<file path="src/rtl/uc_seq_pkg.sv">
// Shared encodings and microword field layout for the uc_sequencer microprogram control unit.
// Word layout, MSB first: src[2] | op[3] | pol | csel[CSEL_W] | ctrl[CTRL_W] | literal[ADDR_W].
package uc_seq_pkg;

  localparam logic [2:0] UC_CONT = 3'd0;
  localparam logic [2:0] UC_JUMP = 3'd1;
  localparam logic [2:0] UC_CALL = 3'd2;
  localparam logic [2:0] UC_RET  = 3'd3;
  localparam logic [2:0] UC_LDCT = 3'd4;
  localparam logic [2:0] UC_LOOP = 3'd5;

  localparam logic [1:0] UC_SRC_LIT = 2'd0;
  localparam logic [1:0] UC_SRC_MAP = 2'd1;

  typedef enum logic {
    DBG_RUN  = 1'b0,
    DBG_HALT = 1'b1
  } dbg_state_t;

  function automatic int csel_width(input int ncond);
    return $clog2(ncond);
  endfunction

  function automatic int ctrl_width(input int word_w, input int addr_w, input int ncond);
    return word_w - addr_w - 6 - csel_width(ncond);
  endfunction

  // Bit positions below are LSB-relative offsets into the microword.
  function automatic int ctrl_lsb(input int addr_w);
    return addr_w;
  endfunction

  function automatic int csel_lsb(input int word_w, input int addr_w, input int ncond);
    return addr_w + ctrl_width(word_w, addr_w, ncond);
  endfunction

  function automatic int pol_bit(input int word_w);
    return word_w - 6;
  endfunction

  function automatic int op_lsb(input int word_w);
    return word_w - 5;
  endfunction

  function automatic int src_lsb(input int word_w);
    return word_w - 2;
  endfunction

endpackage

</file>
<file path="src/rtl/uc_return_stack.sv">
// Return-address stack for uc_sequencer: LIFO of DEPTH entries, WIDTH bits wide.
// Only the pointer is reset; entry contents survive reset.
module uc_return_stack #(
  parameter int DEPTH = 4,
  parameter int WIDTH = 12
) (
  input  logic             clock,
  input  logic             reset,
  input  logic             push,
  input  logic             pop,
  input  logic [WIDTH-1:0] din,
  output logic [WIDTH-1:0] top,
  output logic             full,
  output logic             empty
);

  localparam int SP_W  = $clog2(DEPTH + 1);
  localparam int IDX_W = (DEPTH > 1) ? $clog2(DEPTH) : 1;

  logic [WIDTH-1:0] mem [DEPTH];
  logic [SP_W-1:0]  sp;

  assign full  = (sp == SP_W'(DEPTH));
  assign empty = (sp == '0);
  assign top   = empty ? '0 : mem[IDX_W'(sp - SP_W'(1))];

  always_ff @(posedge clock or posedge reset) begin
    if (reset) begin
      sp <= '0;
    end else if (push && !full) begin
      sp <= sp + SP_W'(1);
    end else if (pop && !empty) begin
      sp <= sp - SP_W'(1);
    end
  end

  always_ff @(posedge clock) begin
    if (push && !full) begin
      mem[IDX_W'(sp)] <= din;
    end
  end

endmodule

</file>
<file path="src/rtl/uc_sequencer.sv">
// Microprogram sequencer: next-address decode, microword pipeline, return stack and loop counter.
// Optional breakpoint/halt support is built when UC_SEQ_BREAKPOINT_EN is defined.
module uc_sequencer
  import uc_seq_pkg::*;
#(
  parameter int ADDR_W      = 12,
  parameter int WORD_W      = 40,
  parameter int STACK_DEPTH = 4,
  parameter int NCOND       = 8,
  parameter int CNT_W       = 8
) (
  input  logic                                         clock,
  input  logic                                         reset,
  input  logic                                         hold,
  input  logic [WORD_W-1:0]                            uc_data,
  input  logic [ADDR_W-1:0]                            map_addr,
  input  logic [NCOND-1:0]                             cond,
`ifdef UC_SEQ_BREAKPOINT_EN
  input  logic                                         brk_en,
  input  logic [ADDR_W-1:0]                            brk_addr,
  input  logic                                         resume,
  output logic                                         halted,
`endif
  output logic [ADDR_W-1:0]                            uc_addr,
  output logic [ctrl_width(WORD_W, ADDR_W, NCOND)-1:0] ctrl,
  output logic                                         cnt_zero,
  output logic                                         stack_err
);

  localparam int CSEL_W   = csel_width(NCOND);
  localparam int CTRL_W   = ctrl_width(WORD_W, ADDR_W, NCOND);
  localparam int CTRL_LSB = ctrl_lsb(ADDR_W);
  localparam int CSEL_LSB = csel_lsb(WORD_W, ADDR_W, NCOND);
  localparam int POL_BIT  = pol_bit(WORD_W);
  localparam int OP_LSB   = op_lsb(WORD_W);
  localparam int SRC_LSB  = src_lsb(WORD_W);

  logic [WORD_W-1:0] uword_p1;
  logic [ADDR_W-1:0] upc;
  logic [CNT_W-1:0]  cnt;

  logic [1:0]        src;
  logic [2:0]        op;
  logic              pol;
  logic [CSEL_W-1:0] csel;
  logic [ADDR_W-1:0] lit;
  logic [ADDR_W-1:0] din;
  logic              ct;

  logic [ADDR_W-1:0] next_addr;
  logic              do_push;
  logic              do_pop;
  logic              cnt_load;
  logic              cnt_dec;
  logic              err_set;
  logic              step;

  logic [ADDR_W-1:0] stk_top;
  logic              stk_full;
  logic              stk_empty;

  // Stage p1: decode of the word held in the pipeline register
  assign src  = uword_p1[SRC_LSB +: 2];
  assign op   = uword_p1[OP_LSB +: 3];
  assign pol  = uword_p1[POL_BIT];
  assign csel = uword_p1[CSEL_LSB +: CSEL_W];
  assign lit  = uword_p1[ADDR_W-1:0];
  assign ctrl = uword_p1[CTRL_LSB +: CTRL_W];

  assign din      = (src == UC_SRC_MAP) ? map_addr : lit;
  assign ct       = (csel == '0) ? 1'b1 : (cond[csel] ^ pol);
  assign cnt_zero = (cnt == '0);
  assign uc_addr  = next_addr;

  always_comb begin
    next_addr = upc;
    do_push   = 1'b0;
    do_pop    = 1'b0;
    cnt_load  = 1'b0;
    cnt_dec   = 1'b0;
    err_set   = 1'b0;
    case (op)
      UC_CONT: ;
      UC_JUMP: begin
        if (ct) next_addr = din;
      end
      UC_CALL: begin
        // A full stack drops the return address but the branch is still taken.
        if (ct) begin
          next_addr = din;
          if (stk_full) err_set = 1'b1;
          else          do_push = 1'b1;
        end
      end
      UC_RET: begin
        if (ct) begin
          if (stk_empty) begin
            err_set = 1'b1;
          end else begin
            next_addr = stk_top;
            do_pop    = 1'b1;
          end
        end
      end
      UC_LDCT: cnt_load = 1'b1;
      UC_LOOP: begin
        if (!cnt_zero) begin
          next_addr = din;
          cnt_dec   = 1'b1;
        end
      end
      default: ;
    endcase
  end

`ifdef UC_SEQ_BREAKPOINT_EN
  dbg_state_t dbg_state;
  logic       brk_hit;

  assign brk_hit = brk_en && (next_addr == brk_addr) && (dbg_state == DBG_RUN);
  // Resume lets exactly one edge through, moving past the breakpoint address.
  assign step    = !hold && !brk_hit && ((dbg_state == DBG_RUN) || resume);

  always_ff @(posedge clock or posedge reset) begin
    if (reset) begin
      dbg_state <= DBG_RUN;
      halted    <= 1'b0;
    end else if (!hold) begin
      case (dbg_state)
        DBG_RUN: begin
          if (brk_hit) begin
            dbg_state <= DBG_HALT;
            halted    <= 1'b1;
          end
        end
        DBG_HALT: begin
          if (resume) begin
            dbg_state <= DBG_RUN;
            halted    <= 1'b0;
          end
        end
        default: begin
          dbg_state <= DBG_RUN;
          halted    <= 1'b0;
        end
      endcase
    end
  end
`else
  assign step = !hold;
`endif

  uc_return_stack #(
    .DEPTH (STACK_DEPTH),
    .WIDTH (ADDR_W)
  ) u_stack (
    .clock (clock),
    .reset (reset),
    .push  (do_push && step),
    .pop   (do_pop && step),
    .din   (upc),
    .top   (stk_top),
    .full  (stk_full),
    .empty (stk_empty)
  );

  // Stage p0 -> p1: fetch ROM word, advance upc, update counter and error flag
  always_ff @(posedge clock or posedge reset) begin
    if (reset) begin
      uword_p1  <= '0;
      upc       <= '0;
      cnt       <= '0;
      stack_err <= 1'b0;
    end else if (step) begin
      uword_p1 <= uc_data;
      upc      <= next_addr + ADDR_W'(1);
      if (cnt_load)     cnt <= lit[CNT_W-1:0];
      else if (cnt_dec) cnt <= cnt - CNT_W'(1);
      if (err_set) stack_err <= 1'b1;
    end
  end

endmodule

</file>
<file path="config.mk">
export PLATFORM = asap7
export DESIGN_NAME = uc_sequencer
export DESIGN_NICKNAME = d
export VERILOG_FILES = /design/src/rtl/uc_seq_pkg.sv /design/src/rtl/uc_return_stack.sv /design/src/rtl/uc_sequencer.sv
export SDC_FILE = /design/constraint.sdc
export NUM_CORES = 1
export LEC_CHECK = 0
export BUFFER_PORTS_ARGS = -buffer_cell BUFx2_ASAP7_75t_R
export CORE_UTILIZATION = 55
export CORNER = TC
export CTS_CLUSTER_SIZE = 10
export DETAILED_ROUTE_END_ITERATION = 10
export PLACE_DENSITY = 0.86
export SETUP_SLACK_MARGIN = 2.0
export SYNTH_ARGS = -nofsm -noshare
export SYNTH_HDL_FRONTEND = slang
export SYNTH_SLANG_ARGS = --single-unit
</file>
<file path="constraint.sdc">
# times in ps, capacitances in fF
create_clock -name clock -period 530 [get_ports clock]
set_clock_uncertainty 15 [all_clocks]
set_input_delay 26.5 -clock clock [delete_from_list [all_inputs] [get_ports clock]]
set_output_delay 26.5 -clock clock [all_outputs]
set_load 2 [all_outputs]
</file>
==> results of run 1 <==
## power by group through the flow
stage | combinational [W] | sequential, W | clock [W]
after global routing | 0.000472 | 0.000424 | 0.000155
after CTS | 0.000442 | 0.000418 | 0.000147
after global placement | 0.000416 | 0.000427 | 0
after floorplan | 0.000385 | 0.000411 | 0
after detailed placement | 0.000420 | 0.000428 | 0
final | 0.000455 | 0.000420 | 0.000148
## placed cells by master, fill, tap and decap left out, types with 4 or more instances in the layout
| cell | count |
|---|---|
| DFFHQNx1 | 48 |
| XOR2x2 | 4 |
| DFFASRHQNx1 | 64 |
| AOI21x1 | 22 |
| OR4x1 | 6 |
| NAND2x1 | 102 |
| AOI22x1 | 4 |
| AND3x1 | 22 |
| INVx1 | 76 |
| AND4x2 | 4 |
| OA211x2 | 25 |
| AO31x2 | 10 |
| OAI21x1 | 5 |
| OR3x1 | 14 |
| XNOR2x2 | 7 |
| BUFx3 | 14 |
| BUFx2 | 219 |
| AND2x2 | 55 |
| NOR2x1 | 15 |
| TIEHIx1 | 64 |
| AO21x1 | 67 |
| BUFx4 | 9 |
| OA21x2 | 70 |
## kinds of logic (layout without fill, tap and decap cells)
kind of cell / count (synthesis) / after routing
buffers and inverters: 145 / 329
AOI/OAI and AO/OA: 222 / 222
xor gates and xnor gates: 11 / 11
DFF: 112 / 112
other: 1 / 64
and+or+nand+nor: 227 / 227
## cells in the mapped netlist, types with 2 or more instances
cell / count
AOI21x1: 22
OA22x2: 3
XOR2x2: 4
AO31x2: 10
OR3x1: 14
OR4x1: 6
AOI22x1: 4
AND4x1: 3
BUFx6f: 4
AND4x2: 4
XNOR2x2: 7
AND3x1: 22
AOI221x1: 2
AO21x1: 67
NOR2x1: 15
INVx1: 76
BUFx2: 57
OA211x2: 25
BUFx4f: 5
OAI21x1: 5
BUFx3: 2
OR5x1: 2
AO32x1: 3
DFFHQNx1: 48
AO221x1: 2
OAI22x1: 3
OA21x2: 70
NAND2x1: 102
DFFASRHQNx1: 64
AND2x2: 55
## worst max-delay path by stage
stage / startpoint / end / slack [ps] / cells after the start
floorplan: uword_p1[31]$_DFFE_PP0N_ / upc[9]$_DFFE_PP0N_ / 54 / 13
global placement: uword_p1[32]$_DFFE_PP0N_ / upc[9]$_DFFE_PP0N_ / 40 / 11
detailed placement: uword_p1[32]$_DFFE_PP0N_ / upc[9]$_DFFE_PP0N_ / 35 / 11
CTS: uword_p1[33]$_DFFE_PP0N_ / uc_addr[8] / 11 / 10
global route: uword_p1[33]$_DFFE_PP0N_ / uc_addr[8] / -1 / 10
finish: uword_p1[33]$_DFFE_PP0N_ / uc_addr[8] / 11 / 10
## layer usage
layer  global-route usage  up-vias  routed length, µm  part of all wire
M3                  0.269      663               1220              0.53
M1                      -     2792                  -                 -
M7                      0        -                  0                 0
M6                      0        0                  0                 0
M5                 0.0371        0                 88             0.038
M2                  0.259     4091                713              0.31
M4                 0.0331       87                287              0.12
## worst min-delay path: stages
cell and delay [ps]:
BUFx2 16, BUFx2 17, BUFx2 17, AO21x1 18, BUFx2 17
## per-stage QoR
stage               hold WS, ps  area (µm²)   util  instances  total power (W)
global placement           35.0         102  0.607        915         0.000844
CTS                        2.55         114  0.676       1057          0.00101
detailed placement         35.2         102  0.607        915         0.000849
global route              0.693         114  0.678       1061          0.00105
finish                     4.62         114  0.678       1061          0.00102
floorplan                  18.6        97.0      -        781         0.000796
## area by class of cell
class / count / area, µm²
clock inverter: 6 / 1.01
sequential: 112 / 38.3
clock buffer: 10 / 1.36
timing repair buffer: 236 / 17.6
tap: 96 / 2.80
fill: 697 / 54.3
multi-input combinational: 460 / 47.1
inverter: 77 / 3.40
tie: 64 / 2.80
## registers in the layout, indices dropped and copies added, names as in the netlist
signal	cells
cnt	8
upc	12
stack_err	1
uword_p1	40
u_stack.mem	48
u_stack.sp	3
## what timing repair did
action / 4_1_cts / 5_1_grt
hold buffers: 124 / 0
resized for setup: 0 / 1
endpoints found under the hold margin: 86 / 0
setup buffers: 2 / 4
endpoints found under the setup margin: 2 / 2
==> out/metrics.csv, run 1 <==
metric,value,unit
holdPathStages,5,
area_growth,21.3,%
vias,7633,
grt_pass1_wl,3580,µm
finalSetupViolations,0,
pre_cts_slack,34.5,ps
yosysSeqAreaShare,0.406,
firstDrtPassIters,4,
rows,48,
hp-start,uc_data[15],
crit_path_start_kind,register,
synth-xor-area-share,0.0187,
cellInternalPower,0.000644,W
critPathMaxFanout,5,
drc,0,
dieArea,228,µm²
hold_end,uword_p1[15]$_DFFE_PP0N_,
drt_first_iter_violations,222,
reg2reg_depth,11,
status,completed,
p_leak,86.8,nW
cts_buffers,9,
htree_levels,3,
slew_headroom,0.370,
via_per_inst,7.19,
comb_power_share,0.445,
layout.nets,1023,
synth_warnings,1,
fin_ws,10.6,ps
io_buffers,95,
diodes,0,
pwr-share-clk,0.145,
layout-drive-gt1-share,0.454,
worst_slew_pin_slew,202,ps
worst_path_largest_cell_delay,79,ps
yosysTopAreaCell,DFFASRHQNx1,
syn_inst,718,
ant_nets,0,
synthFlopType,DFFASRHQNx1,
fp.dieW,15.1,µm
core,169,µm²
finalSetupTns,0,ps
maxSlewViolCount,0,
finalCritPeriodShare,0.980,
synth_compound_area_frac,0.264,
cts_root_buffer,BUFx4,
hpwl,1360,µm
cp_slowest_cell,DFFASRHQNx1,
crit_buf_inv,3,
synthSimpleGateAreaFrac,0.217,
grt_pass1_vias,6957,
path_class,reg -> out,
gp_congestion,0.598,
track_usage,0.123,
netlist.area_leader.share,0.257,
worst_setup_path_end_kind,primary output,
routedWlPerCell,2.17,µm
p_switching,0.000378,W
power_density,8940,mW/mm²
fp.dieH,15.1,µm
r2r-end,upc[8]$_DFFE_PP0N_,
synth-adder-area-share,0,
p_seq_frac,0.410,
overflow,0,
cp_top_family,compound AO/OA/AOI/OAI gates,
grt_max_degree,69,
r2r_setup_slack,33,ps
min_period,519,ps
vdd_drop_max,2.68,mV
synth_seq_cells,112,
avgSynthCellArea,0.131,µm²
synth_comb_area_leader,compound AO/OA/AOI/OAI gates,
timing.max_cap.violations,0,
worst_ep_arrival_time,478,ps
max_freq,1930,MHz
clockBufferDepth,2,
worstReg2RegStart,uword_p1[33]$_DFFE_PP0N_,
finalHoldViolCount,0,
rsz0062_at_grt,true,
worstPathRequired,489,ps
drt_wl_total,2310,µm
hp-class,in -> reg,
p_sw_frac,0.370,
initial_core_util,0.559,
ys_types,42,
path_clk_slew,36,ps
netlist_area,94.3,µm²
cts_tree,done,
clock_sinks,112,
cp_cell_sequence,"AND2x2, OA211x2, AO21x1, OR4x1, BUFx3, AO31x2, NAND3x2, AOI221x1, INVx2, BUFx2",
ios,96,
ys_async_sr_fraction,0.571,
clock_latency,71,ps
ys_top_cells_by_area,"DFFASRHQNx1 26%, DFFHQNx1 15%, NAND2x1 9.5%, OA21x2 7.6%, AO21x1 6.2%",
Power figures use the tool's default switching activity.
==> run 2: changes to the inputs <==
BUFFER_PORTS_ARGS = -buffer_cell BUFx4_ASAP7_75t_R   (was -buffer_cell BUFx2_ASAP7_75t_R)
==> out/metrics.csv, run 2 (synthesis results as in run 1) <==
metric,value,unit
initial_core_util,0.559,
finalHoldViolCount,0,
vdd_drop_max,3.30,mV
regMostFlops,u_stack.mem,
max_freq,1910,MHz
p_switching,0.000373,W
layout.nets,1016,
status,completed,
design_area,116,µm²
cts_tree,done,
wl_m2,714,µm
path_class,reg -> out,
dr_wl_m3,1180,µm
final_common_cell,BUFx2,
top_layer_used,M5,
critPathMaxFanout,6,
r2r_setup_slack,26,ps
path_clk_slew,34,ps
drt_first_iter_violations,205,
slew_headroom,0.346,
routedWlPerCell,2.15,µm
reg2reg_depth,11,
grt_pass1_vias,6871,
placed_cells,916,
worstPathRequired,489,ps
layout-drive-gt1-share,0.452,
finalSetupViolations,0,
overflow,0,
pwr-share-clk,0.127,
min_period,523,ps
maxSlewViolCount,0,
fp.dieH,15.1,µm
fin_hold_ws,3.15,ps
holdPathStages,4,
cellInternalPower,0.000639,W
hp-start,uc_data[32],
reg.largest.list,"u_stack.mem: 48 flops, uword_p1: 40 flops, upc: 12 flops",
firstDrtPassIters,4,
clockBufferDepth,2,
drt_wl_total,2260,µm
wl_m4,308,µm
via_per_inst,7.17,
p_seq_frac,0.418,
ant_nets,0,
timing.max_cap.violations,0,
crit_path_start_kind,register,
hp-class,in -> reg,
r2r-end,upc[8]$_DFFE_PP0N_,
area_growth,23.2,%
dieArea,228,µm²
worst_ep_arrival_time,481,ps
htree_levels,3,
fp.dieW,15.1,µm
core,169,µm²
cts_buffers,9,
io_buffers,95,
gp_congestion,0.585,
grt_pass1_wl,3460,µm
track_usage,0.118,
ios,96,
rsz0062_at_grt,false,
finalSetupTns,0,ps
finalCritPeriodShare,0.987,
dpl-instance-area,105,µm²
cts_root_buffer,BUFx4,
p_leak,90.6,nW
p_sw_frac,0.369,
worstReg2RegStart,uword_p1[33]$_DFFE_PP0N_,
hold_end,uword_p1[32]$_DFFE_PP0N_,
worst_slew_pin_slew,209,ps
comb_power_share,0.455,
layout.cells.non_filler,1054,
largest_reg_flops,48,
power_density,8720,mW/mm²
final_cell_mix,"115 x BUFx2, 104 x BUFx4, 102 x NAND2x1",
hpwl,1360,µm
rows,48,
drc,0,
clock_latency,71,ps
grt_max_degree,73,
clock_sinks,112,
startpoint,uword_p1[33]$_DFFE_PP0N_,
worst_setup_path_end_kind,primary output,
diodes,0,
vias,7562,
==> run 2: cell types whose count changed in the layout (fill, tap and decap cells not counted), sizes merged <==
cell / delta
BUF: -7
==> run 2: stage by stage <==
step                power (W)  utilization  worst slack [ps]
floorplan            0.000796            -              53.6
CTS                  0.000997        0.685              4.32
finish                0.00101        0.689              7.09
global route          0.00104        0.689              1.10
detailed placement   0.000861        0.623              30.6
global placement     0.000856        0.623              35.2
==> run 2: worst max-delay path: stages, from the launching register on <==
cell and delay [ps]:
DFFASRHQNx1 81, AND2x2 33, OA211x2 39, AO21x1 27, OR4x2 57, BUFx3 29, AO31x2 26, OA211x2 38
AO221x2 46, BUFx4 33
==> run 2: worst max path at each step <==
| stage | to | slack [ps] | depth (start not counted) |
|---|---|---|---|
| floorplan | upc[9]$_DFFE_PP0N_ | 54 | 13 |
| global placement | upc[9]$_DFFE_PP0N_ | 35 | 11 |
| detailed placement | upc[9]$_DFFE_PP0N_ | 31 | 11 |
| CTS | uc_addr[8] | 4 | 10 |
| global route | uc_addr[9] | 1 | 9 |
| finish | uc_addr[9] | 7 | 9 |
==> run 2: power by group through the flow <==
stage / clock network [W] / registers [W] / logic, W
after detailed placement: 0 / 0.000432 / 0.000429
final: 0.000128 / 0.000423 / 0.000461
after global routing: 0.000134 / 0.000428 / 0.000480
after global placement: 0 / 0.000430 / 0.000426
after CTS: 0.000126 / 0.000422 / 0.000449
after floorplan: 0 / 0.000411 / 0.000385
==> run 2: repair_timing <==
action                     in CTS  in global routing
setup buffers                   3                  4
hold buffers                  111                  4
cloned                          0                  0
hold endpoints to repair       40                  7
setup endpoints to repair       2                  3
pin swaps                       0                  1
gates resized for setup         1                  2
==> run 2: per-layer routing <==
metal / vias to the layer above / global-route usage
M1: 2778 / -
M2: 4040 / 0.256
M3: 654 / 0.251
M4: 90 / 0.0364
M5: 0 / 0.0272
M6: 0 / 0
M7: - / 0
==> run 2: area by class of cell <==
| type | instances | area, µm² |
|---|---|---|
| clock buffer | 10 | 1.04 |
| clock inverter | 6 | 0.919 |
| fill | 672 | 52.5 |
| inverter | 77 | 3.40 |
| multi-input combinational | 460 | 47.1 |
| sequential | 112 | 38.3 |
| tap | 96 | 2.80 |
| tie | 64 | 2.80 |
| timing repair buffer | 229 | 19.8 |
==> run 3: changes to the inputs <==
SETUP_SLACK_MARGIN = 50.0   (was 2.0)
==> out/metrics.csv, run 3 (synthesis results as in run 1) <==
metric,value,unit
status,"finished, violations left",
violations,negative hold slack,
hpwl,1360,µm
timing.max_cap.violations,0,
reg2reg_depth,12,
r2r_setup_slack,32,ps
worst_slew_pin_slew,215,ps
grt_pass1_vias,7049,
clock_sinks,112,
comb_power_share,0.474,
drt_wl_total,2320,µm
cp_top_family,simple AND/OR/NAND/NOR gates,
slew_headroom,0.327,
layout-drive-gt1-share,0.474,
dpl-instance-area,105,µm²
diodes,0,
m2_usage,0.277,
path_class,reg -> reg,
finalSetupTns,0,ps
cp_num_cells,12,
r2r-end,upc[9]$_DFFE_PP0N_,
cellInternalPower,0.000663,W
pre_cts_slack,30.6,ps
wl_m2,735,µm
grt-busiest-layer,M2,
clockBufferDepth,2,
cts_tree,done,
worst_ep_arrival_time,534,ps
p_leak,95.5,nW
worstReg2RegStart,uword_p1[32]$_DFFE_PP0N_,
finalCritPeriodShare,0.939,
final_cell_mix,"114 x BUFx2, 98 x NAND2x1, 95 x BUFx4",
clock_latency,69,ps
min_period,498,ps
critPathMaxFanout,6,
regMostFlops,u_stack.mem,
endpoint,upc[9]$_DFFE_PP0N_,
cts_buffers,9,
routedWlPerCell,2.15,µm
firstDrtPassIters,4,
cp_cell_sequence,"BUFx3, OA21x2, AO21x1, OR4x1, BUFx6f, AO21x2, BUFx6f, AO31x2, AOI22x1, AND4x2, OR3x1, AND4x2",
hp-class,in -> async,
dr_wl_m3,1180,µm
layout.cells.non_filler,1078,
layout.nets,1040,
core,169,µm²
rsz0062_at_grt,true,
dieArea,228,µm²
worst_path_largest_cell_delay,85,ps
area_growth,26.5,%
worstPathRequired,567,ps
largest_reg_flops,48,
crit_buf_inv,3,
final_common_cell,BUFx2,
vias,7830,
io_buffers,95,
finalPower,0.00105,W
crit_path_start_kind,register,
rows,48,
gp_congestion,0.585,
power_density,8790,mW/mm²
finalHoldViolCount,1,
placed_cells,916,
wl_m4,350,µm
fin_hold_ws,-2.30,ps
htree_levels,3,
overflow,0,
ant_nets,0,
initial_core_util,0.559,
grt_max_degree,73,
cp_slowest_cell,DFFASRHQNx1,
track_usage,0.122,
p_switching,0.000385,W
p_seq_frac,0.405,
max_freq,2010,MHz
grtUsagem3,0.258,
ios,96,
pwr-share-clk,0.121,
cts_root_buffer,BUFx4,
startpoint,uword_p1[32]$_DFFE_PP0N_,
drt_first_iter_violations,157,
vdd_drop_max,2.85,mV
drc,0,
finalSetupViolations,0,
worst_setup_path_end_kind,register,
fp.dieH,15.1,µm
fin_ws,32.5,ps
maxSlewViolCount,0,
design_area,119,µm²
path_clk_slew,35,ps
fp.dieW,15.1,µm
via_per_inst,7.26,
use_m4,0.0350,
p_sw_frac,0.367,
reg.largest.list,"u_stack.mem: 48 flops, uword_p1: 40 flops, upc: 12 flops",
grt_pass1_wl,3600,µm
## run 3: cell count changes in the layout (fill, tap and decap cells not counted), sizes merged
cell and change:
BUF +24
## run 3: worst min-delay path by stage
| stage | from | endpoint | slack [ps] |
|---|---|---|---|
| floorplan | uc_data[12] | uword_p1[12]$_DFFE_PP0N_ | 19 |
| global placement | u_stack.mem[0][5]$_DFFE_PP_ | u_stack.mem[0][5]$_DFFE_PP_ | 37 |
| detailed placement | u_stack.mem[0][5]$_DFFE_PP_ | u_stack.mem[0][5]$_DFFE_PP_ | 37 |
| CTS | uc_data[9] | uword_p1[9]$_DFFE_PP0N_ | 0.05 |
| global route | uc_data[6] | uword_p1[6]$_DFFE_PP0N_ | 1 |
| finish | reset | uword_p1[15]$_DFFE_PP0N_ | -2 |
## run 3: cell type report
type	count	area (µm²)
clock buffer	10	1.04
clock inverter	6	0.919
fill	627	49.4
inverter	77	3.40
multi-input combinational	460	47.6
sequential	112	38.3
tap	96	2.80
tie	64	2.80
timing repair buffer	253	22.4
## run 3: timing repair
action                     CTS  global route
gates resized for setup     14            13
setup buffers               19            13
hold endpoints to repair    40             3
setup endpoints to repair   30            37
pin swaps                   15            18
hold buffers               111             3
## run 3: stage by stage
step | hold slack (ps) | util
2_1_floorplan | 18.6 | -
3_3_place_gp | 37.0 | 0.623
3_5_place_dp | 37.3 | 0.623
4_1_cts | 0.0466 | 0.696
5_1_grt | 1.40 | 0.707
6_report | -2.30 | 0.707
## run 3: per-layer routing
layer  vias to the layer above  part of all wire
M6                           0                 0
M5                           0             0.022
M3                         808              0.51
M2                        4125              0.32
M1                        2826                 -
M7                           -                 0
M4                          71              0.15
## run 3: tightest hold or removal path, delay by kind of cell
family   cells  cell delay (ps)
buf+inv      3               99
## run 3: power groups by stage
| stage | Clock [W] | Sequential, W | Combinational [W] |
|---|---|---|---|
| 2_1_floorplan | 0 | 0.000411 | 0.000385 |
| 3_3_place_gp | 0 | 0.000430 | 0.000426 |
| 3_5_place_dp | 0 | 0.000432 | 0.000429 |
| 4_1_cts | 0.000126 | 0.000422 | 0.000468 |
| 5_1_grt | 0.000134 | 0.000429 | 0.000516 |
| 6_report | 0.000127 | 0.000424 | 0.000497 |
